$ cat src/rtl/acs_pi_sequencer_pkg.sv
// Shared definitions for the ADPLL PI loop-filter sequencer.
package acs_pi_sequencer_pkg;

    localparam int              MAG_W   = 5;
    localparam logic [MAG_W-1:0] MAG_MAX = 5'd31;

    // Fixed 4-step schedule around the single shared add/subtract unit.
    typedef enum logic [1:0] {
        S_IDLE  = 2'd0,
        S_INTEG = 2'd1,
        S_PROP  = 2'd2,
        S_DONE  = 2'd3
    } state_t;

    // Sign-magnitude word: sign 1 means negative.
    typedef struct packed {
        logic             sign;
        logic [MAG_W-1:0] mag;
    } sm_t;

endpackage

$ cat src/rtl/acs_pi_sequencer_sm_acs_sat.sv
// Combinational saturating sign-magnitude add/subtract, shared by both PI paths.
module sm_acs_sat
    import acs_pi_sequencer_pkg::*;
(
    input  sm_t a,
    input  sm_t b,
    output sm_t y
);

    logic [MAG_W:0] sum;

    // Add like signs with saturation, subtract unlike signs; never emit -0.
    always_comb begin
        y   = '0;
        sum = {1'b0, a.mag} + {1'b0, b.mag};
        if (a.mag == '0) begin
            y = b;
        end else if (b.mag == '0) begin
            y = a;
        end else if (a.sign == b.sign) begin
            y.sign = a.sign;
            y.mag  = sum[MAG_W] ? MAG_MAX : sum[MAG_W-1:0];
        end else if (a.mag >= b.mag) begin
            y.sign = a.sign;
            y.mag  = a.mag - b.mag;
        end else begin
            y.sign = b.sign;
            y.mag  = b.mag - a.mag;
        end
        if (y.mag == '0) begin
            y.sign = 1'b0;
        end
    end

endmodule

$ cat src/rtl/acs_pi_sequencer.sv
// PI loop filter: one shared sign-magnitude adder stepped through INTEG then PROP.
module acs_pi_sequencer
    import acs_pi_sequencer_pkg::*;
#(
    parameter int KP_SHIFT = 0,
    parameter int KI_SHIFT = 1
) (
    input  logic             clk,
    input  logic             rst,
    input  logic             err_valid,
    output logic             err_ready,
    input  logic             err_sign,
    input  logic [MAG_W-1:0] err_mag,
    input  logic             clear_integ,
    output logic             ctrl_valid,
    output logic             ctrl_sign,
    output logic [MAG_W-1:0] ctrl_mag,
    output logic             integ_sign,
    output logic [MAG_W-1:0] integ_mag,
    output logic             busy
);

    state_t state, state_next;
    sm_t    sample, integ, ctrl;
    sm_t    ki_op, kp_op, op_a, sum;

    // State register; reset aborts any sequence in flight.
    always_ff @(posedge clk) begin
        if (rst) begin
            state <= S_IDLE;
        end else begin
            state <= state_next;
        end
    end

    // Next-state and handshake/status outputs.
    always_comb begin
        state_next = state;
        err_ready  = 1'b0;
        busy       = 1'b1;
        ctrl_valid = 1'b0;
        case (state)
            S_IDLE: begin
                err_ready = 1'b1;
                busy      = 1'b0;
                if (err_valid) begin
                    state_next = S_INTEG;
                end
            end
            S_INTEG: state_next = S_PROP;
            S_PROP:  state_next = S_DONE;
            S_DONE: begin
                ctrl_valid = 1'b1;
                state_next = S_IDLE;
            end
            default: state_next = S_IDLE;
        endcase
    end

    // Operand muxing: the sample term is scaled per path; the other operand is always integ.
    always_comb begin
        ki_op.sign = sample.sign;
        ki_op.mag  = sample.mag >> KI_SHIFT;
        kp_op.sign = sample.sign;
        kp_op.mag  = sample.mag >> KP_SHIFT;
        op_a       = (state == S_PROP) ? kp_op : ki_op;
    end

    sm_acs_sat u_acs (
        .a (op_a),
        .b (integ),
        .y (sum)
    );

    // Sample, integrator and control-word registers; clear_integ wins over the INTEG update.
    always_ff @(posedge clk) begin
        if (rst) begin
            sample <= '0;
            integ  <= '0;
            ctrl   <= '0;
        end else begin
            case (state)
                S_IDLE: begin
                    if (clear_integ) integ <= '0;
                    if (err_valid) begin
                        sample.sign <= err_sign;
                        sample.mag  <= err_mag;
                    end
                end
                S_INTEG: integ <= clear_integ ? '0 : sum;
                S_PROP: begin
                    ctrl <= sum;
                    if (clear_integ) integ <= '0;
                end
                default: begin
                    if (clear_integ) integ <= '0;
                end
            endcase
        end
    end

    assign ctrl_sign  = ctrl.sign;
    assign ctrl_mag   = ctrl.mag;
    assign integ_sign = integ.sign;
    assign integ_mag  = integ.mag;

endmodule
$ cat config.mk
export PLATFORM = asap7
export DESIGN_NAME = acs_pi_sequencer
export DESIGN_NICKNAME = d
export VERILOG_FILES = /design/src/rtl/acs_pi_sequencer_pkg.sv /design/src/rtl/acs_pi_sequencer_sm_acs_sat.sv /design/src/rtl/acs_pi_sequencer.sv
export SDC_FILE = /design/constraint.sdc
export NUM_CORES = 1
export LEC_CHECK = 0
export BUFFER_PORTS_ARGS = -buffer_cell BUFx3_ASAP7_75t_R
export CAP_MARGIN = 5
export CORE_UTILIZATION = 60
export CORNER = TC
export CTS_BUF_LIST = BUFx8_ASAP7_75t_R
export CTS_CLUSTER_SIZE = 40
export DETAILED_ROUTE_END_ITERATION = 16
export GPL_ROUTABILITY_DRIVEN = 0
export PLACE_DENSITY_LB_ADDON = 0.12
export SYNTH_ARGS = -nofsm -noshare
export SYNTH_HDL_FRONTEND = slang
export SYNTH_SLANG_ARGS = --single-unit
$ cat constraint.sdc
# times in ps, capacitances in fF
create_clock -name clk -period 530 [get_ports clk]
set_input_delay 106 -clock clk [delete_from_list [all_inputs] [get_ports clk]]
set_output_delay 106 -clock clk [all_outputs]
set_load 0.5 [all_outputs]
$ cat asap7_excerpts/config.mk
# Excerpt of asap7/config.mk
# The design's config.mk overrides what is set with ?=.
export DONT_USE_CELLS          = *x1p*_ASAP7* *xp*_ASAP7*
export DONT_USE_CELLS          += SDF* ICG*
export PLACE_DENSITY ?= 0.60
export MIN_ROUTING_LAYER       ?= M2
export MIN_CLK_ROUTING_LAYER   ?= M4
export MAX_ROUTING_LAYER       ?= M7
$ cat asap7_excerpts/tech.lef
# Excerpt of asap7/lef/asap7_tech_1x_201209.lef
LAYER M1
  TYPE ROUTING ;
  DIRECTION VERTICAL ;
  PITCH 0.036 ;
  WIDTH 0.018 ;
END M1
LAYER M2
  TYPE ROUTING ;
  DIRECTION HORIZONTAL ;
  WIDTH 0.018 ;
  PITCH 0.045 0.036 ;
END M2
LAYER M3
  TYPE ROUTING ;
  DIRECTION VERTICAL ;
  PITCH 0.036 ;
  WIDTH 0.018 ;
END M3
LAYER M4
  TYPE ROUTING ;
  DIRECTION HORIZONTAL ;
  PITCH 0.048 ;
  WIDTH 0.024 ;
END M4
LAYER M5
  TYPE ROUTING ;
  DIRECTION VERTICAL ;
  PITCH 0.048 ;
  WIDTH 0.024 ;
END M5
LAYER M6
  TYPE ROUTING ;
  DIRECTION HORIZONTAL ;
  PITCH 0.064 ;
  WIDTH 0.032 ;
END M6
LAYER M7
  TYPE ROUTING ;
  DIRECTION VERTICAL ;
  PITCH 0.064 ;
  WIDTH 0.032 ;
  TYPE ROUTING ;
  DIRECTION VERTICAL ;
END M7
# Excerpt of asap7/lef/asap7sc7p5t_28_R_1x_220121a.lef
SITE asap7sc7p5t
  CLASS CORE ;
  SIZE 0.054 BY 0.270 ;
END asap7sc7p5t
$ cat asap7_excerpts/setRC.tcl
# Excerpt of asap7/setRC.tcl
# kohm/um and fF/um, for estimates until the routed wires are extracted.
set_layer_rc -layer M2 -resistance 4.62311E-02 -capacitance 1.84542E-01
set_layer_rc -layer M3 -resistance 3.63251E-02 -capacitance 1.53955E-01
set_layer_rc -layer M4 -resistance 2.03083E-02 -capacitance 1.89434E-01
set_layer_rc -layer M5 -resistance 1.93005E-02 -capacitance 1.71593E-01
set_layer_rc -layer M6 -resistance 1.18619E-02 -capacitance 1.76146E-01
set_layer_rc -layer M7 -resistance 1.25311E-02 -capacitance 1.47030E-01
set_wire_rc -signal -resistance 3.23151E-02 -capacitance 1.73323E-01
set_wire_rc -clock -resistance 5.13971E-02 -capacitance 1.44549E-01
$ cat asap7_excerpts/cells.lib
/* Parts of the Liberty data used for synthesis and timing (excerpt, values as in the source).
   Cells: for some kinds of gate, the type with the most total area after synthesis (run 1). It also
   covers part of the worst setup path after layout (run 1). Some of that path's arcs have their
   delay table, with only the index points near the path's slews and loads. Where several tables fit
   an arc's edges, the slowest sets its delay; tables that set no delay on this path are left out.
   The other tables are samples, cut to their first index points. All files have the units and
   conditions of the first. Everything else is left out. */
/* asap7/lib/NLDM/asap7sc7p5t_AO_RVT_TT_nldm_211120.lib.gz */
library (asap7sc7p5t_AO_RVT_TT_nldm_211120) {
  delay_model : table_lookup;
  capacitive_load_unit (1,ff);
  leakage_power_unit : "1pW";
  time_unit : "1ps";
  voltage_unit : "1V";
  input_threshold_pct_fall : 50;
  input_threshold_pct_rise : 50;
  nom_temperature : 25;
  nom_voltage : 0.7;
  output_threshold_pct_fall : 50;
  output_threshold_pct_rise : 50;
  slew_lower_threshold_pct_fall : 10;
  slew_lower_threshold_pct_rise : 10;
  slew_upper_threshold_pct_fall : 90;
  slew_upper_threshold_pct_rise : 90;
  operating_conditions (PVT_0P7V_25C) {
    process : 1;
    temperature : 25;
    voltage : 0.7;
  }
  lu_table_template (delay_template_7x7_x1) {
    variable_1 : input_net_transition;
    variable_2 : total_output_net_capacitance;
  }
  cell (AO211x2_ASAP7_75t_R) {
    area : 0.23328;
    pin (Y) {
      direction : output;
      function : "(A1 * A2) + (B) + (C)";
      max_capacitance : 92.16;
      timing () {
        related_pin : "C";
        timing_sense : positive_unate;
        timing_type : combinational;
        when : "(A1 * !A2 * !B)";
        cell_fall (delay_template_7x7_x1) {
          index_1 ("20, 40");
          index_2 ("1.44, 2.88");
          values ( \
            "26.8414, 30.2974", \
            "32.0079, 35.5241" \
          );
        }
      }
    }
    pin (A1) {
      direction : input;
      capacitance : 0.904652;
      rise_capacitance : 0.889725;
      fall_capacitance : 0.904652;
    }
    pin (A2) {
      direction : input;
      capacitance : 0.85239;
      rise_capacitance : 0.844793;
      fall_capacitance : 0.85239;
    }
    pin (B) {
      direction : input;
      capacitance : 0.820134;
      rise_capacitance : 0.806436;
      fall_capacitance : 0.820134;
    }
    pin (C) {
      direction : input;
      capacitance : 0.859869;
      rise_capacitance : 0.859869;
      fall_capacitance : 0.858046;
    }
  }
  cell (AO21x1_ASAP7_75t_R) {
    area : 0.08748;
    leakage_power () {
      value : 121.333;
    }
    pin (Y) {
      direction : output;
      function : "(A1 * A2) + (B)";
      max_capacitance : 46.08;
    }
    pin (A1) {
      direction : input;
      capacitance : 0.556025;
      rise_capacitance : 0.556025;
      fall_capacitance : 0.547479;
    }
    pin (A2) {
      direction : input;
      capacitance : 0.57002;
      rise_capacitance : 0.57002;
      fall_capacitance : 0.56961;
    }
    pin (B) {
      direction : input;
      capacitance : 0.570737;
      rise_capacitance : 0.56451;
      fall_capacitance : 0.570737;
    }
  }
}
/* asap7/lib/NLDM/asap7sc7p5t_INVBUF_RVT_TT_nldm_220122.lib.gz */
library (asap7sc7p5t_INVBUF_RVT_TT_nldm_211120) {
  lu_table_template (delay_template_7x7_x1) {
    variable_1 : input_net_transition;
    variable_2 : total_output_net_capacitance;
  }
  cell (BUFx3_ASAP7_75t_R) {
    area : 0.08748;
    pin (Y) {
      direction : output;
      function : "A";
      max_capacitance : 92.16;
      timing () {
        related_pin : "A";
        timing_sense : positive_unate;
        timing_type : combinational;
        cell_fall (delay_template_7x7_x1) {
          index_1 ("20, 40, 80");
          index_2 ("5.76, 11.52, 23.04, 46.08");
          values ( \
            "27.9728, 34.4761, 47.1618, 72.2073", \
            "34.4179, 41.1153, 53.6814, 78.6843", \
            "43.3931, 50.3196, 63.009, 88.0221" \
          );
        }
      }
    }
    pin (A) {
      direction : input;
      capacitance : 0.62959;
      rise_capacitance : 0.62959;
      fall_capacitance : 0.629566;
    }
  }
}
/* asap7/lib/NLDM/asap7sc7p5t_OA_RVT_TT_nldm_211120.lib.gz */
library (asap7sc7p5t_OA_RVT_TT_nldm_211120) {
  lu_table_template (delay_template_7x7_x1) {
    variable_1 : input_net_transition;
    variable_2 : total_output_net_capacitance;
  }
  power_lut_template (power_template_7x7_x1) {
    variable_1 : input_transition_time;
    variable_2 : total_output_net_capacitance;
  }
  cell (OA211x2_ASAP7_75t_R) {
    area : 0.11664;
    leakage_power () {
      value : 158.446;
    }
    pin (Y) {
      direction : output;
      function : "(A1 * B * C) + (A2 * B * C)";
      max_capacitance : 92.16;
      timing () {
        related_pin : "A1";
        timing_sense : positive_unate;
        timing_type : combinational;
        cell_fall (delay_template_7x7_x1) {
          index_1 ("20, 40, 80, 160");
          index_2 ("1.44, 2.88, 5.76");
          values ( \
            "35.2463, 39.199, 45.577", \
            "40.2139, 44.1153, 50.442", \
            "48.3965, 52.5205, 59.0482", \
            "60.8467, 65.2466, 72.212" \
          );
        }
      }
      internal_power () {
        related_pin : "C";
        when : "(!A1 * A2 * B)";
        rise_power (power_template_7x7_x1) {
          index_1 ("5, 10");
          index_2 ("1.44, 2.88, 5.76");
          values ( \
            "0.182451, 0.188444, 0.196101", \
            "0.18054, 0.186668, 0.194851" \
          );
        }
      }
    }
    pin (A1) {
      direction : input;
      capacitance : 0.488092;
      rise_capacitance : 0.483123;
      fall_capacitance : 0.488092;
    }
    pin (A2) {
      direction : input;
      capacitance : 0.516908;
      rise_capacitance : 0.516651;
      fall_capacitance : 0.516908;
    }
    pin (B) {
      direction : input;
      capacitance : 0.393812;
      rise_capacitance : 0.393812;
      fall_capacitance : 0.387549;
    }
    pin (C) {
      direction : input;
      capacitance : 0.404454;
      rise_capacitance : 0.404454;
      fall_capacitance : 0.395856;
    }
  }
}
/* asap7/lib/NLDM/asap7sc7p5t_SEQ_RVT_TT_nldm_220123.lib */
library (asap7sc7p5t_SEQ_RVT_TT_nldm_220123) {
  lu_table_template (delay_template_7x7) {
    variable_1 : input_net_transition;
    variable_2 : total_output_net_capacitance;
  }
  power_lut_template (passive_power_template_7x1) {
    variable_1 : input_transition_time;
  }
  cell (DFFHQNx1_ASAP7_75t_R) {
    area : 0.2916;
    leakage_power () {
      value : 229.737;
    }
    pin (QN) {
      direction : output;
      function : "IQN";
      max_capacitance : 46.08;
      timing () {
        related_pin : "CLK";
        timing_sense : non_unate;
        timing_type : rising_edge;
        cell_fall (delay_template_7x7) {
          index_1 ("10, 20");
          index_2 ("0.72, 1.44, 2.88");
          values ( \
            "47.1353, 52.3665, 60.6831", \
            "50.4067, 55.6394, 63.9543" \
          );
        }
      }
    }
    pin (CLK) {
      direction : input;
      capacitance : 0.474736;
      rise_capacitance : 0.474467;
      fall_capacitance : 0.474736;
      internal_power () {
        when : "(!D * !QN)";
        fall_power (passive_power_template_7x1) {
          index_1 ("5, 10");
          values ( \
            "0.573837, 0.570405" \
          );
        }
      }
    }
    pin (D) {
      direction : input;
      capacitance : 0.558822;
      rise_capacitance : 0.558822;
      fall_capacitance : 0.555706;
    }
    ff (IQN,IQNN) {
      clocked_on : "CLK";
      next_state : "!D";
    }
  }
}
/* asap7/lib/NLDM/asap7sc7p5t_SIMPLE_RVT_TT_nldm_211120.lib.gz */
library (asap7sc7p5t_SIMPLE_RVT_TT_nldm_211120) {
  lu_table_template (delay_template_7x7_x1) {
    variable_1 : input_net_transition;
    variable_2 : total_output_net_capacitance;
  }
  cell (AND4x1_ASAP7_75t_R) {
    area : 0.10206;
    pin (Y) {
      direction : output;
      function : "(A * B * C * D)";
      max_capacitance : 46.08;
      timing () {
        related_pin : "C";
        timing_sense : positive_unate;
        timing_type : combinational;
        cell_fall (delay_template_7x7_x1) {
          index_1 ("40, 80, 160");
          index_2 ("0.72, 1.44, 2.88, 5.76");
          values ( \
            "26.3969, 29.1958, 34.2099, 43.7206", \
            "33.9494, 36.8905, 42.0446, 51.5928", \
            "43.8102, 47.0604, 52.4194, 62.1457" \
          );
        }
      }
    }
    pin (A) {
      direction : input;
      capacitance : 0.59462;
      rise_capacitance : 0.593463;
      fall_capacitance : 0.59462;
    }
    pin (B) {
      direction : input;
      capacitance : 0.552521;
      rise_capacitance : 0.552521;
      fall_capacitance : 0.541169;
    }
    pin (C) {
      direction : input;
      capacitance : 0.549304;
      rise_capacitance : 0.549304;
      fall_capacitance : 0.53609;
    }
    pin (D) {
      direction : input;
      capacitance : 0.567779;
      rise_capacitance : 0.567779;
      fall_capacitance : 0.554802;
    }
  }
  cell (OR4x1_ASAP7_75t_R) {
    area : 0.10206;
    pin (Y) {
      direction : output;
      function : "(A) + (B) + (C) + (D)";
      max_capacitance : 46.08;
      timing () {
        related_pin : "B";
        timing_sense : positive_unate;
        timing_type : combinational;
        cell_fall (delay_template_7x7_x1) {
          index_1 ("20, 40");
          index_2 ("0.72, 1.44");
          values ( \
            "37.5363, 41.6042", \
            "42.1769, 46.2311" \
          );
        }
      }
    }
    pin (A) {
      direction : input;
      capacitance : 0.596175;
      rise_capacitance : 0.596175;
      fall_capacitance : 0.592498;
    }
    pin (B) {
      direction : input;
      capacitance : 0.551855;
      rise_capacitance : 0.541074;
      fall_capacitance : 0.551855;
    }
    pin (C) {
      direction : input;
      capacitance : 0.547777;
      rise_capacitance : 0.537029;
      fall_capacitance : 0.547777;
    }
    pin (D) {
      direction : input;
      capacitance : 0.567232;
      rise_capacitance : 0.554792;
      fall_capacitance : 0.567232;
    }
  }
}
# After elaboration in Yosys (flattened, before gate mapping)

Cells that the tools add are included.

Register bits after elaboration: 20
Bits of input ports: 10
Word-level logic and storage cells: 37

Magnitude comparators: 1
Reductions and logical operators: 6
Mux-type cells: 15
Add/sub/neg operators: 3
Eq/ne operators: 5

Operators by type and width:

| cell                                                             | count |
|---|---|
| 6-bit 2-to-1 mux                                                 | 7 |
| 5-bit zero test                                                  | 3 |
| 5-bit 2-to-1 mux                                                 | 2 |
| 5-bit subtractor                                                 | 2 |
| 2-bit case mux with 4 select lines                               | 1 |
| 5-bit by 5-bit adder with 6-bit output                           | 1 |
| 5-bit greater-or-equal comparator                                | 1 |
| 2-bit == test (second input constant)                            | 2 |
| 1-bit 2-to-1 mux                                                 | 4 |
| 2-bit by 1-bit == test with 1-bit output (second input constant) | 1 |
| 2-bit zero test                                                  | 1 |
| 2-bit 2-to-1 mux                                                 | 1 |
| 2-bit != test (second input constant)                            | 1 |
| 2-bit AND reduction                                              | 1 |
| 2-bit nonzero test                                               | 1 |
| 1-bit == test                                                    | 1 |

# Logic depth before layout (Yosys ltp)

Gate-level depths: netlist (run 1).

Depth after elaboration: 11
Depth in mapped cells: 13

# Modules after synthesis

Synthesis (run 1) repeated with hierarchy kept, for this count alone.

Cell total of the unflattened synthesis: 179
Area, all modules: 22.220 um^2

Modules (own cells, without submodules):

| module           | times used | area each (um^2) | cells an instance | seq. area each (um^2) |
|---|---|---|---|---|
| acs_pi_sequencer | 1          | 12.932           | 97                | 5.832 |
| sm_acs_sat       | 1          | 9.287            | 82                | 0.000 |

# Worst setup path after synthesis (run 1)

OpenSTA, ideal clock, no wires.

Path type: register -> register
From: register state[0]
To: register ctrl, in the netlist ctrl_sign
Required time: 509.5 ps
Clock period less this slack: 413.3 ps
Arrival time: 392.8 ps
Slack: 116.7 ps
Setup time: 20.5 ps
Path buffers: 2
Stages on the path, launching flop included: 14
Cell sequence: DFFHQNx1 -> INVx2 -> BUFx6f -> BUFx2 -> OR4x1 -> AND2x2 -> AO21x1 -> AO21x1 -> FAx1 -> NOR2x1 -> NAND2x1 -> AO211x2 -> OA21x2 -> AO221x1

Longest elaborated chain between the ends: 9

Ends and longest elaborated chain:

| what                                                        | RTL line                                                             | RTL |
|---|---|---|
| from (decl)                                                 | acs_pi_sequencer.sv:23                                               | `state_t state, state_next;` |
| from (signal assigned)                                      | acs_pi_sequencer.sv:32                                               | `state <= state_next;` |
| 2-bit == test (*)                                           | acs_pi_sequencer.sv:66, acs_pi_sequencer.sv:82                       |  |
| 5-bit 2-to-1 mux                                            | acs_pi_sequencer.sv:66                                               | `op_a = (state == S_PROP) ? kp_op : ki_op;` |
| 5-bit subtractor, or another cell as far along              | acs_pi_sequencer_sm_acs_sat.sv:28                                    | `y.mag = b.mag - a.mag;` |
| 6-bit 2-to-1 mux / 5-bit 2-to-1 mux (equally long branches) | acs_pi_sequencer_sm_acs_sat.sv:23, acs_pi_sequencer_sm_acs_sat.sv:22 |  |
| 6-bit 2-to-1 mux                                            | acs_pi_sequencer_sm_acs_sat.sv:20                                    | `end else if (a.sign == b.sign) begin` |
| 6-bit 2-to-1 mux                                            | acs_pi_sequencer_sm_acs_sat.sv:18                                    | `end else if (b.mag == '0) begin` |
| 6-bit 2-to-1 mux                                            | acs_pi_sequencer_sm_acs_sat.sv:16                                    | `if (a.mag == '0) begin` |
| 5-bit zero test                                             | acs_pi_sequencer_sm_acs_sat.sv:30                                    | `if (y.mag == '0) begin` |
| 1-bit 2-to-1 mux                                            | acs_pi_sequencer_sm_acs_sat.sv:30                                    |  |
| to (signal assigned)                                        | acs_pi_sequencer.sv:92                                               | `ctrl <= sum;` |
| to (decl)                                                   | acs_pi_sequencer.sv:24                                               | `sm_t sample, integ, ctrl;` |

Mark *: on every way between the ends. The rest lies on a longest branch, timed or not.
A chain may end at the register's enable or synchronous reset.

# Final worst setup path (run 1)

From: register state[1]
To: register integ, in the netlist integ_sign

Longest elaborated chain between the ends: 11

Ends and longest elaborated chain:

| what                                                        | RTL line                                                             | RTL |
|---|---|---|
| 2-bit == test                                               | acs_pi_sequencer.sv:66, acs_pi_sequencer.sv:82                       |  |
| 5-bit 2-to-1 mux                                            | acs_pi_sequencer.sv:66                                               |  |
| 5-bit subtractor, or another cell as far along              | acs_pi_sequencer_sm_acs_sat.sv:28                                    |  |
| 6-bit 2-to-1 mux / 5-bit 2-to-1 mux (equally long branches) | acs_pi_sequencer_sm_acs_sat.sv:23, acs_pi_sequencer_sm_acs_sat.sv:22 |  |
| 6-bit 2-to-1 mux                                            | acs_pi_sequencer_sm_acs_sat.sv:20                                    |  |
| 6-bit 2-to-1 mux                                            | acs_pi_sequencer_sm_acs_sat.sv:18                                    |  |
| 6-bit 2-to-1 mux                                            | acs_pi_sequencer_sm_acs_sat.sv:16                                    |  |
| 5-bit zero test                                             | acs_pi_sequencer_sm_acs_sat.sv:30                                    |  |
| 1-bit 2-to-1 mux                                            | acs_pi_sequencer_sm_acs_sat.sv:30                                    |  |
| 6-bit 2-to-1 mux                                            | acs_pi_sequencer.sv:90                                               | `S_INTEG: integ <= clear_integ ? '0 : sum;` |
| 6-bit 2-to-1 mux                                            | -                                                                    |  |
| to (signal assigned)                                        | acs_pi_sequencer.sv:90                                               |  |
| to (decl)                                                   | acs_pi_sequencer.sv:24                                               |  |

Parallel ways exist; a longest one is shown, timed or not.

# Cells and area after synthesis (run 1), for the excerpt's cell types

Instances and area:

| cell type                     | count | area of all instances (um^2) |
|---|---|---|
| DFFHQNx1                      | 20    | 5.832 |
| OA211x2                       | 27    | 3.149 |
| AO21x1                        | 22    | 1.925 |
| AO211x2                       | 4     | 0.933 |
| AND4x1                        | 8     | 0.816 |
| OR4x1                         | 8     | 0.816 |
| BUFx3                         | 3     | 0.262 |
| types not in the excerpt (28) | 147   | 14.493 |
| total                         | 239   | 28.227 |

# Worst setup path after layout (run 1), arc by arc

Loads are pin plus wire capacitance. Wire resistance can move a delay away from a plain table lookup.

Path type: register -> register
Clock arrival at the launching flip-flop: 44.0 ps

Arcs:

| cell type | pins    | edges      | wire delay to the input (ps) | input transition (ps) | load capacitance (fF) | cell delay (ps) | output arrival (ps) |
|---|---|---|---|---|---|---|---|
| DFFHQNx1  | CLK->QN | rise->fall | 0.0                          | 14.4                  | 1.89                  | 56.3            | 100.3 |
| BUFx3     | A->Y    | fall->fall | 0.1                          | 28.6                  | 15.44                 | 40.5            | 140.9 |
| OA211x2   | A1->Y   | fall->fall | 2.5                          | 42.7                  | 1.70                  | 41.4            | 184.8 |
| OR4x1     | D->Y    | fall->fall | 0.2                          | 16.4                  | 7.65                  | 66.3            | 251.3 |
| AND4x1    | C->Y    | fall->fall | 0.5                          | 63.3                  | 1.79                  | 34.9            | 286.6 |
| AO21x2    | A1->Y   | fall->fall | 0.1                          | 16.8                  | 5.66                  | 36.6            | 323.3 |
| OR4x1     | B->Y    | fall->fall | 0.6                          | 26.3                  | 0.50                  | 37.7            | 361.6 |
| AO32x1    | A2->Y   | fall->fall | 0.0                          | 12.2                  | 2.47                  | 37.1            | 398.8 |
| AO211x2   | C->Y    | fall->fall | 0.4                          | 24.1                  | 1.45                  | 27.9            | 427.1 |
| OA21x2    | A2->Y   | fall->fall | 0.1                          | 10.9                  | 0.85                  | 24.0            | 451.1 |
| AO221x1   | C->Y    | fall->fall | 0.1                          | 9.4                   | 0.60                  | 29.8            | 481.0 |

Arrival time: 481.1 ps
Required time: 570.9 ps
Slack: 89.8 ps

==> results of run 1 <==
[final timing paths]
kind,start,to,slack [ps],cells past startpoint
worst max-delay path,state[1]$_SDFFE_PP0P_,integ_sign$_SDFFE_PP0P_,90,10
worst min-delay path,rst,state[1]$_SDFFE_PP0P_,73,2
worst min register to register,ctrl_mag[3]$_SDFFE_PP0P_,ctrl_mag[3]$_SDFFE_PP0P_,77,2
worst max register to register,state[1]$_SDFFE_PP0P_,integ_sign$_SDFFE_PP0P_,90,10
[final cells by class]
class,count,share of cell area [%]
Tap cell,50,4.64
Multi-Input combinational cell,181,64.0
Inverter,24,3.66
Clock buffer,3,1.67
Timing Repair Buffer,27,7.51
Sequential cell,20,18.6
[synthesized netlist by cell type, types with 4 or more instances]
library cell	instances	area [sq um]
AND2x2	10	0.875
INVx1	19	0.831
OA21x2	13	1.33
OA211x2	27	3.15
OR4x1	8	0.816
AOI21x1	5	0.583
NOR2x1	10	0.875
OR3x1	6	0.525
BUFx2	10	0.729
AND3x1	13	1.14
AND4x1	8	0.816
XNOR2x2	6	0.962
AO221x1	6	0.875
AO211x2	4	0.933
OAI21x1	9	1.05
DFFHQNx1	20	5.83
OR2x2	5	0.437
NAND2x1	10	0.875
AO21x1	22	1.92
[critical path, stage by stage (launching register included)]
cell and delay (ps):
DFFHQNx1 56, BUFx3 40, OA211x2 41, OR4x1 66, AND4x1 35, AO21x2 37
OR4x1 38, AO32x1 37, AO211x2 28, OA21x2 24, AO221x1 30
[cell families (layout without fill, tap and decap cells)]
logic type,count (synthesis),count (layout),share of synthesized area (%)
buffers and inverters,38,54,8.11
adders and majority gates,4,4,2.38
and+or+nand+nor,74,74,24.6
DFF,20,20,20.7
xor gates and xnor gates,8,8,4.55
AOI/OAI and AO/OA,95,95,39.7
[sequential cells by signal, summed over array words and instances (netlist names)]
| name | count |
|---|---|
| integ_mag | 5 |
| ctrl_mag | 5 |
| ki_op | 5 |
| ctrl_sign | 1 |
| integ_sign | 1 |
| kp_op | 1 |
| state | 2 |
[routing by layer]
layer / track usage (%) / up-vias / wire length [microns] / share of wire, %
M1: - / 917 / - / -
M2: 23.7 / 1332 / 242 / 38
M3: 21.0 / 170 / 320 / 50
M4: 1.80 / 16 / 59 / 9.3
M5: 1.50 / 0 / 11 / 1.7
M6: 0 / 0 / 0 / 0
M7: 0 / - / 0 / 0
[power by group]
group / leakage (nW) / switching, mW / internal [mW] / total (mW)
clock network: 0.716 / 0.0133 / 0.0193 / 0.0326
logic: 23.2 / 0.0471 / 0.0430 / 0.0901
registers: 4.47 / 0.00434 / 0.0499 / 0.0543
==> metrics.md, run 1 <==
| Metric | Value |
|---|---|
| Status | finished, final reports clean |
| Final hold violations | 0 |
| RSZ-0062 raised after global routing | no |
| Post-Route WL | 634 microns |
| Cells after Synth | 239 |
| Vias after detailed routing | 2435 |
| Commonest non-fill, non-tap cells in the layout | 27 x OA211x2, 27 x BUFx3, 22 x AO21x1 |
| Post-Syn Area | 28.2 sq um |
| Slew of the pin with the lowest slew margin | 94.4 ps |
| IO Pins | 25 |
| # Max-Cap Violations | 0 |
| Post-CTS Setup Bufs | 0 |
| # fillers | 266 |
| Grt ovf | 0 |
| Post-route clock period utilization | 83.1% |
| Core box area | 45.9 sq um |
| Achievable clock frequency | 2270 MHz |
| First-pass GRT wire length | 1.01 mm |
| FF+latch count, synth | 20 |
| Final ANT Viol Nets | 0 |
| Fin cells | 305 |
| Multi-input logic area | 20.1 sq um |
| CP Class | reg -> reg |
| Synthesized Nets | 251 |
| Inst Count DP | 302 |
| Final setup viols | 0 |
| Crit path arrival time | 481 ps |
| Fin worst setup slack | 89.8 ps |
| Yosys Warn Count | 1 |
| Post-layout util | 68.4% |
| Share of cells above drive strength 1 | 42.4% |
| Nets | 269 |
| Clk slew on worst S/H paths | 14 ps |
| Row cnt | 25 |
| Clk sinks | 20 |
| Routed len/inst | 2.08 microns |
| Seq/Total Area, Yosys | 20.7% |
| DP Area | 30.9 sq um |
| Hold Slack | 72.8 ps |
| Root Driver | BUFx8 |
| Asr flop ratio synth | 0% |
| Overall Global Routing Usage | 10.0% |
| Slew HR | 70.5% |
| # diodes | 0 |
| Min-delay worst type | in -> reg |
| H-tree Lvls | 1 |
| Initial core utilization | 61.5% |
| Worst clock skew | 2.17 ps |
| Total CTS buffers | 3 |
| PostCTS Resize Cnt | 0 |
| CTS tree | built |
| Min Tclk post-route | 440 ps |
| Critical path peak fanout | 22 |
| Synth-to-Final Area Change | 11.4% |
| Clock latency at the later pin of the worst-skew pair | 45 ps |
| DR DRC count | 0 |
| Post-Syn Area per Cell | 0.118 sq um |
| IO Port Bufs | 24 |
| Pleak | 28.3 nW |
| Ys flop type | DFFHQNx1 |
| First DRT Iteration DRCs | 86 |
| Drt pass-1 iters | 3 |
| Setup TNS Final | 0 ps |
| Worst slack, placed | 96.6 ps |
| Total power draw | 177 uW |
| Longest Clk Path Bufs | 2 |
| Cell Pwr Density | 5630 nW/um^2 |
| Die area | 78.5 sq um |
| Largest net degree at the start of global routing | 24 |
| Peak supply drop | 1400 uV |
| Critical Path RT | 571 ps |
| Slew Viols, Final | 0 |
| Storage cell area | 5.83 sq um |
| Die X | 8.86 microns |
| Crit path capture type | flop |
| Vias in the first global route | 2116 |
| Hpwl dp | 490 microns |
| Synth unique cells | 35 |
| Hold buffers post-CTS | 0 |
| Nature of the critical path startpoint | flop |
| Die height | 8.86 microns |
| Detailed-route vias per instance | 7.98 |
| Design area | 31.4 sq um |
No activity file was read; power rests on OpenSTA's default activity.
==> run 2: changes to the inputs <==
==> constraint.sdc (replaced) <==
# times in ps, capacitances in fF
create_clock -name clk -period 440 [get_ports clk]
set_input_delay 88 -clock clk [delete_from_list [all_inputs] [get_ports clk]]
set_output_delay 88 -clock clk [all_outputs]
set_load 0.5 [all_outputs]
==> run 2 against run 1 <==
Utilization up 1.5 points. Die area unchanged. Final area grew 2.1%. Critical endpoint unchanged. Largest power group unchanged.
==> metrics.md, run 2 (synthesis results as in run 1) <==
| Metric | Value |
|---|---|
| M4 WL post-DR | 68 microns |
| Crit path capture type | flop |
| Slew of the pin with the lowest slew margin | 81.8 ps |
| Clk sinks | 20 |
| Post-CTS Setup Bufs | 0 |
| Worst slack, placed | 18.6 ps |
| IO Pins | 25 |
| Row cnt | 25 |
| M2 GRT Util | 22.0% |
| Hold buffers post-CTS | 0 |
| Critical path origin | state[0]$_SDFFE_PP0P_ |
| Largest net degree at the start of global routing | 24 |
| Clk slew on worst S/H paths | 16 ps |
| Crit path arrival time | 468 ps |
| Vias in the first global route | 2111 |
| Root Driver | BUFx8 |
| CP Class | reg -> reg |
| Nature of the critical path startpoint | flop |
| Critical path peak fanout | 20 |
| PostCTS Resize Cnt | 0 |
| Commonest non-fill, non-tap cells in the layout | 31 x BUFx3, 27 x OA211x2, 22 x AO21x1 |
| CTS tree | built |
| Die X | 8.86 microns |
| Drt pass-1 iters | 4 |
| Grt ovf | 0 |
| Final ANT Viol Nets | 0 |
| Core box area | 45.9 sq um |
| Layer with the highest usage | M2 |
| Pleak | 29.5 nW |
| Min-Delay Startpoint | rst |
| Critical Path RT | 482 ps |
| # Max-Cap Violations | 0 |
| Detailed-route vias per instance | 7.68 |
| Peak supply drop | 1550 uV |
| Post-route clock period utilization | 96.9% |
| Fin worst setup slack | 13.8 ps |
| First DRT Iteration DRCs | 95 |
| Post-Route WL | 600 microns |
| Clock latency at the later pin of the worst-skew pair | 46 ps |
| Hpwl dp | 472 microns |
| Most common cell after layout, fill and taps aside | BUFx3 |
| Slew Viols, Final | 0 |
| Final hold violations | 0 |
| Vias after detailed routing | 2388 |
| Share of cells above drive strength 1 | 43.7% |
| Status | finished, final reports clean |
| # diodes | 0 |
| Longest Clk Path Bufs | 2 |
| Nets | 274 |
| Synth-to-Final Area Change | 13.7% |
| Overall Global Routing Usage | 9.53% |
| DR DRC count | 0 |
| Final setup viols | 0 |
| Routed len/inst | 1.93 microns |
| Min Tclk post-route | 426 ps |
| GR Layer Usage M4 | 1.90% |
| Achievable clock frequency | 2350 MHz |
| Die area | 78.5 sq um |
| Reg2reg start | state[0]$_SDFFE_PP0P_ |
| M3 wire length | 298 microns |
| First-pass GRT wire length | 958 microns |
| Min-delay worst type | in -> reg |
| M3 Usage GRT | 19.3% |
| IO Port Bufs | 24 |
| Cell Pwr Density | 6940 nW/um^2 |
| Total CTS buffers | 3 |
| Setup TNS Final | 0 ps |
| H-tree Lvls | 1 |
| Initial core utilization | 61.5% |
| RSZ-0062 raised after global routing | no |
| Die height | 8.86 microns |
| Slew HR | 74.4% |
| M2 wire length | 215 microns |
| Worst clock skew | 2.77 ps |
-- run 2: cell count changes in the layout (fill, tap and decap cells not counted) --
| cell | previous run | this run |
|---|---|---|
| BUFx6f | 0 | 1 |
| BUFx3 | 27 | 31 |
| BUFx8 | 3 | 4 |
-- run 2: cell type report --
cell class              count  area [sq um]
multi-input cells         181          20.1
well taps                  50          1.46
fillers                   276          13.8
flip-flops and latches     20          5.83
clock buffers               4         0.700
inverters                  24          1.15
repair buffers             32          2.86
-- run 2: worst paths after layout --
| path | endpoint | slack [ps] | cells after the start |
|---|---|---|---|
| worst max-delay path | integ_sign$_SDFFE_PP0P_ | 14 | 10 |
| worst min-delay path | state[1]$_SDFFE_PP0P_ | 53 | 2 |
| worst max register to register | integ_sign$_SDFFE_PP0P_ | 14 | 10 |
| worst min register to register | ctrl_mag[3]$_SDFFE_PP0P_ | 77 | 2 |
-- run 2: metrics by stage --
stage	total power [mW]	instance area, sq um	hold slack (ps)	instances	utilization [%]
final	0.223	32.1	53.3	311	69.9
after CTS	0.222	32.1	53.9	311	69.9
after floorplan	0.159	28.2	73.0	239	-
after detailed placement	0.175	31.4	76.4	307	68.4
after global routing	0.230	32.1	52.7	311	69.9
after global placement	0.175	31.4	76.4	307	68.4
-- run 2: per-layer routing --
metal,share of wire (%),vias up
M6,0,0
M4,11,24
M3,50,168
M1,-,928
M7,0,-
M2,36,1268
M5,2.8,0
-- run 2: critical path, stage by stage (launching register included) --
cell      delay [ps]
DFFHQNx1          57
INVx2             33
OA211x2           48
OR4x2             55
OA211x2           45
OA21x2            25
OR4x1             36
AO32x1            39
AO211x2           28
OA21x2            23
AO221x1           30
-- run 2: power breakdown --
| part | internal, mW | switching, mW |
|---|---|---|
| logic | 0.0535 | 0.0569 |
| clock network | 0.0308 | 0.0173 |
| registers | 0.0600 | 0.00426 |
| total | 0.144 | 0.0785 |
==> run 3: changes to the inputs <==
--- a/config.mk
+++ b/config.mk
@@ -9,7 +9,7 @@
 export CAP_MARGIN = 5
 export CORE_UTILIZATION = 60
 export CORNER = TC
-export CTS_BUF_LIST = BUFx8_ASAP7_75t_R
+export CTS_BUF_LIST = BUFx4_ASAP7_75t_R
 export CTS_CLUSTER_SIZE = 40
 export DETAILED_ROUTE_END_ITERATION = 16
 export GPL_ROUTABILITY_DRIVEN = 0
==> run 3 against run 2 <==
Routed wire length decreased by 1.2%. Power shrank 8.6%. Flip-flop and latch count unchanged. Die area unchanged. Sequential power is 0.8% lower. Combinational power hardly changed. Clock power is 38% lower. Highest routed layer unchanged.
==> metrics.md, run 3 (synthesis results as in run 1) <==
| Metric | Value |
|---|---|
| Clk slew on worst S/H paths | 23 ps |
| Drt pass-1 iters | 4 |
| Internal Power | 126 uW |
| Slew HR | 74.5% |
| Critical path peak fanout | 20 |
| Most common cell after layout, fill and taps aside | BUFx3 |
| M4 WL post-DR | 69 microns |
| Pleak | 29.0 nW |
| PostCTS Resize Cnt | 0 |
| First DRT Iteration DRCs | 92 |
| Row cnt | 25 |
| H-tree Lvls | 1 |
| Nature of the critical path startpoint | flop |
| Final ANT Viol Nets | 0 |
| Final setup viols | 0 |
| Sequential power share | 31.3% |
| Crit path arrival time | 477 ps |
| Inst Count DP | 307 |
| Slowest-stage cell, CP | DFFHQNx1 |
| Slew of the pin with the lowest slew margin | 81.5 ps |
| Detailed-route vias per instance | 7.68 |
| Vias in the first global route | 2131 |
| Synth-to-Final Area Change | 12.6% |
| Worst clock skew | 3.20 ps |
| Peak supply drop | 1330 uV |
| Switch share | 38.1% |
| Min-delay worst type | in -> reg |
| Slew Viols, Final | 0 |
| Routed len/inst | 1.91 microns |
| Grt ovf | 0 |
| Worst r2r path cells | 10 |
| Net switching power figure | 77.7 uW |
| CP Buf/Inv Count | 1 |
| Initial core utilization | 61.5% |
| Commonest non-fill, non-tap cells in the layout | 31 x BUFx3, 27 x OA211x2, 22 x AO21x1 |
| Cell Pwr Density | 6410 nW/um^2 |
| Crit-path cells | INVx2 > OA211x2 > OR4x2 > OA211x2 > OA21x2 > OR4x1 > AO32x1 > AO211x2 > OA21x2 > AO221x1 |
| Share of cells above drive strength 1 | 43.7% |
| IO Port Bufs | 24 |
| Post-CTS Setup Bufs | 0 |
| Clock latency at the later pin of the worst-skew pair | 52 ps |
| Vias after detailed routing | 2387 |
| Root Driver | BUFx4 |
| Final hold violations | 0 |
| Largest net degree at the start of global routing | 24 |
| Fin cells | 311 |
| Overall Global Routing Usage | 9.44% |
| Crit-path leading delay family | compound AO/OA/AOI/OAI gates |
| Total CTS buffers | 3 |
| Die X | 8.86 microns |
| M3 wire length | 295 microns |
| Hold path cells | 2 |
| Post-Route WL | 593 microns |
| Number of cells on the critical path | 10 |
| Core box area | 45.9 sq um |
| Critical Path RT | 490 ps |
| CTS tree | built |
| Post-route clock period utilization | 97.2% |
| Clk sinks | 20 |
| # diodes | 0 |
| Top sig layer | M5 |
| Logic pwr share | 54.2% |
| Critical Path Max Stage Delay | 60 ps |
| Status | finished, final reports clean |
| Achievable clock frequency | 2340 MHz |
| Setup TNS Final | 0 ps |
| # Max-Cap Violations | 0 |
| Die area | 78.5 sq um |
| # fillers | 285 |
| Clock network power share | 14.5% |
| Hold buffers post-CTS | 0 |
| First-pass GRT wire length | 955 microns |
| Die height | 8.86 microns |
| Crit path capture type | flop |
| DR DRC count | 0 |
| CP Class | reg -> reg |
| Nets | 274 |
| RSZ-0062 raised after global routing | no |
| IO Pins | 25 |
| Longest Clk Path Bufs | 2 |
| Hpwl dp | 472 microns |
| Min Tclk post-route | 428 ps |
| M2 wire length | 211 microns |
run 3: final timing paths:
kind / slack [ps] / startpoint / end
max reg2reg: 12 / state[0]$_SDFFE_PP0P_ / integ_sign$_SDFFE_PP0P_
min reg2reg: 77 / ctrl_mag[3]$_SDFFE_PP0P_ / ctrl_mag[3]$_SDFFE_PP0P_
min: 44 / rst / state[1]$_SDFFE_PP0P_
max: 12 / state[0]$_SDFFE_PP0P_ / integ_sign$_SDFFE_PP0P_
run 3: power by group through the flow:
stage,clock (mW),combinational [mW],sequential (mW)
after floorplan,0,0.0943,0.0652
after global placement,0,0.109,0.0659
after detailed placement,0,0.109,0.0660
after CTS,0.0297,0.110,0.0638
after global routing,0.0316,0.115,0.0641
final,0.0296,0.110,0.0638
run 3: cell type report:
cell class | instances | area [sq um] | share of cell area (%)
Sequential cell | 20 | 5.83 | 18.4
Tap cell | 50 | 1.46 | 4.59
Clock buffer | 3 | 0.306 | 0.964
Inverter | 24 | 1.15 | 3.63
Multi-Input combinational cell | 181 | 20.1 | 63.3
Clock inverter | 1 | 0.0583 | 0.184
Timing Repair Buffer | 32 | 2.86 | 8.99
run 3: metrics by stage:
step	cell area, sq um	total power, mW	hold WS (ps)	utilization (%)	setup WS (ps)
finish	31.8	0.204	44.4	69.2	12.3
global route	31.8	0.211	42.6	69.2	3.48
CTS	31.8	0.203	44.7	69.2	14.8
detailed placement	31.4	0.175	76.4	68.4	18.6
global placement	31.4	0.175	76.4	68.4	21.8
floorplan	28.2	0.159	73.0	-	26.7
run 3: per-layer routing:
layer	GRT usage (%)	vias up
M1	-	928
M3	19.3	175
M2	21.6	1262
M6	0	0
M5	2.49	0
M7	0	-
M4	1.90	22
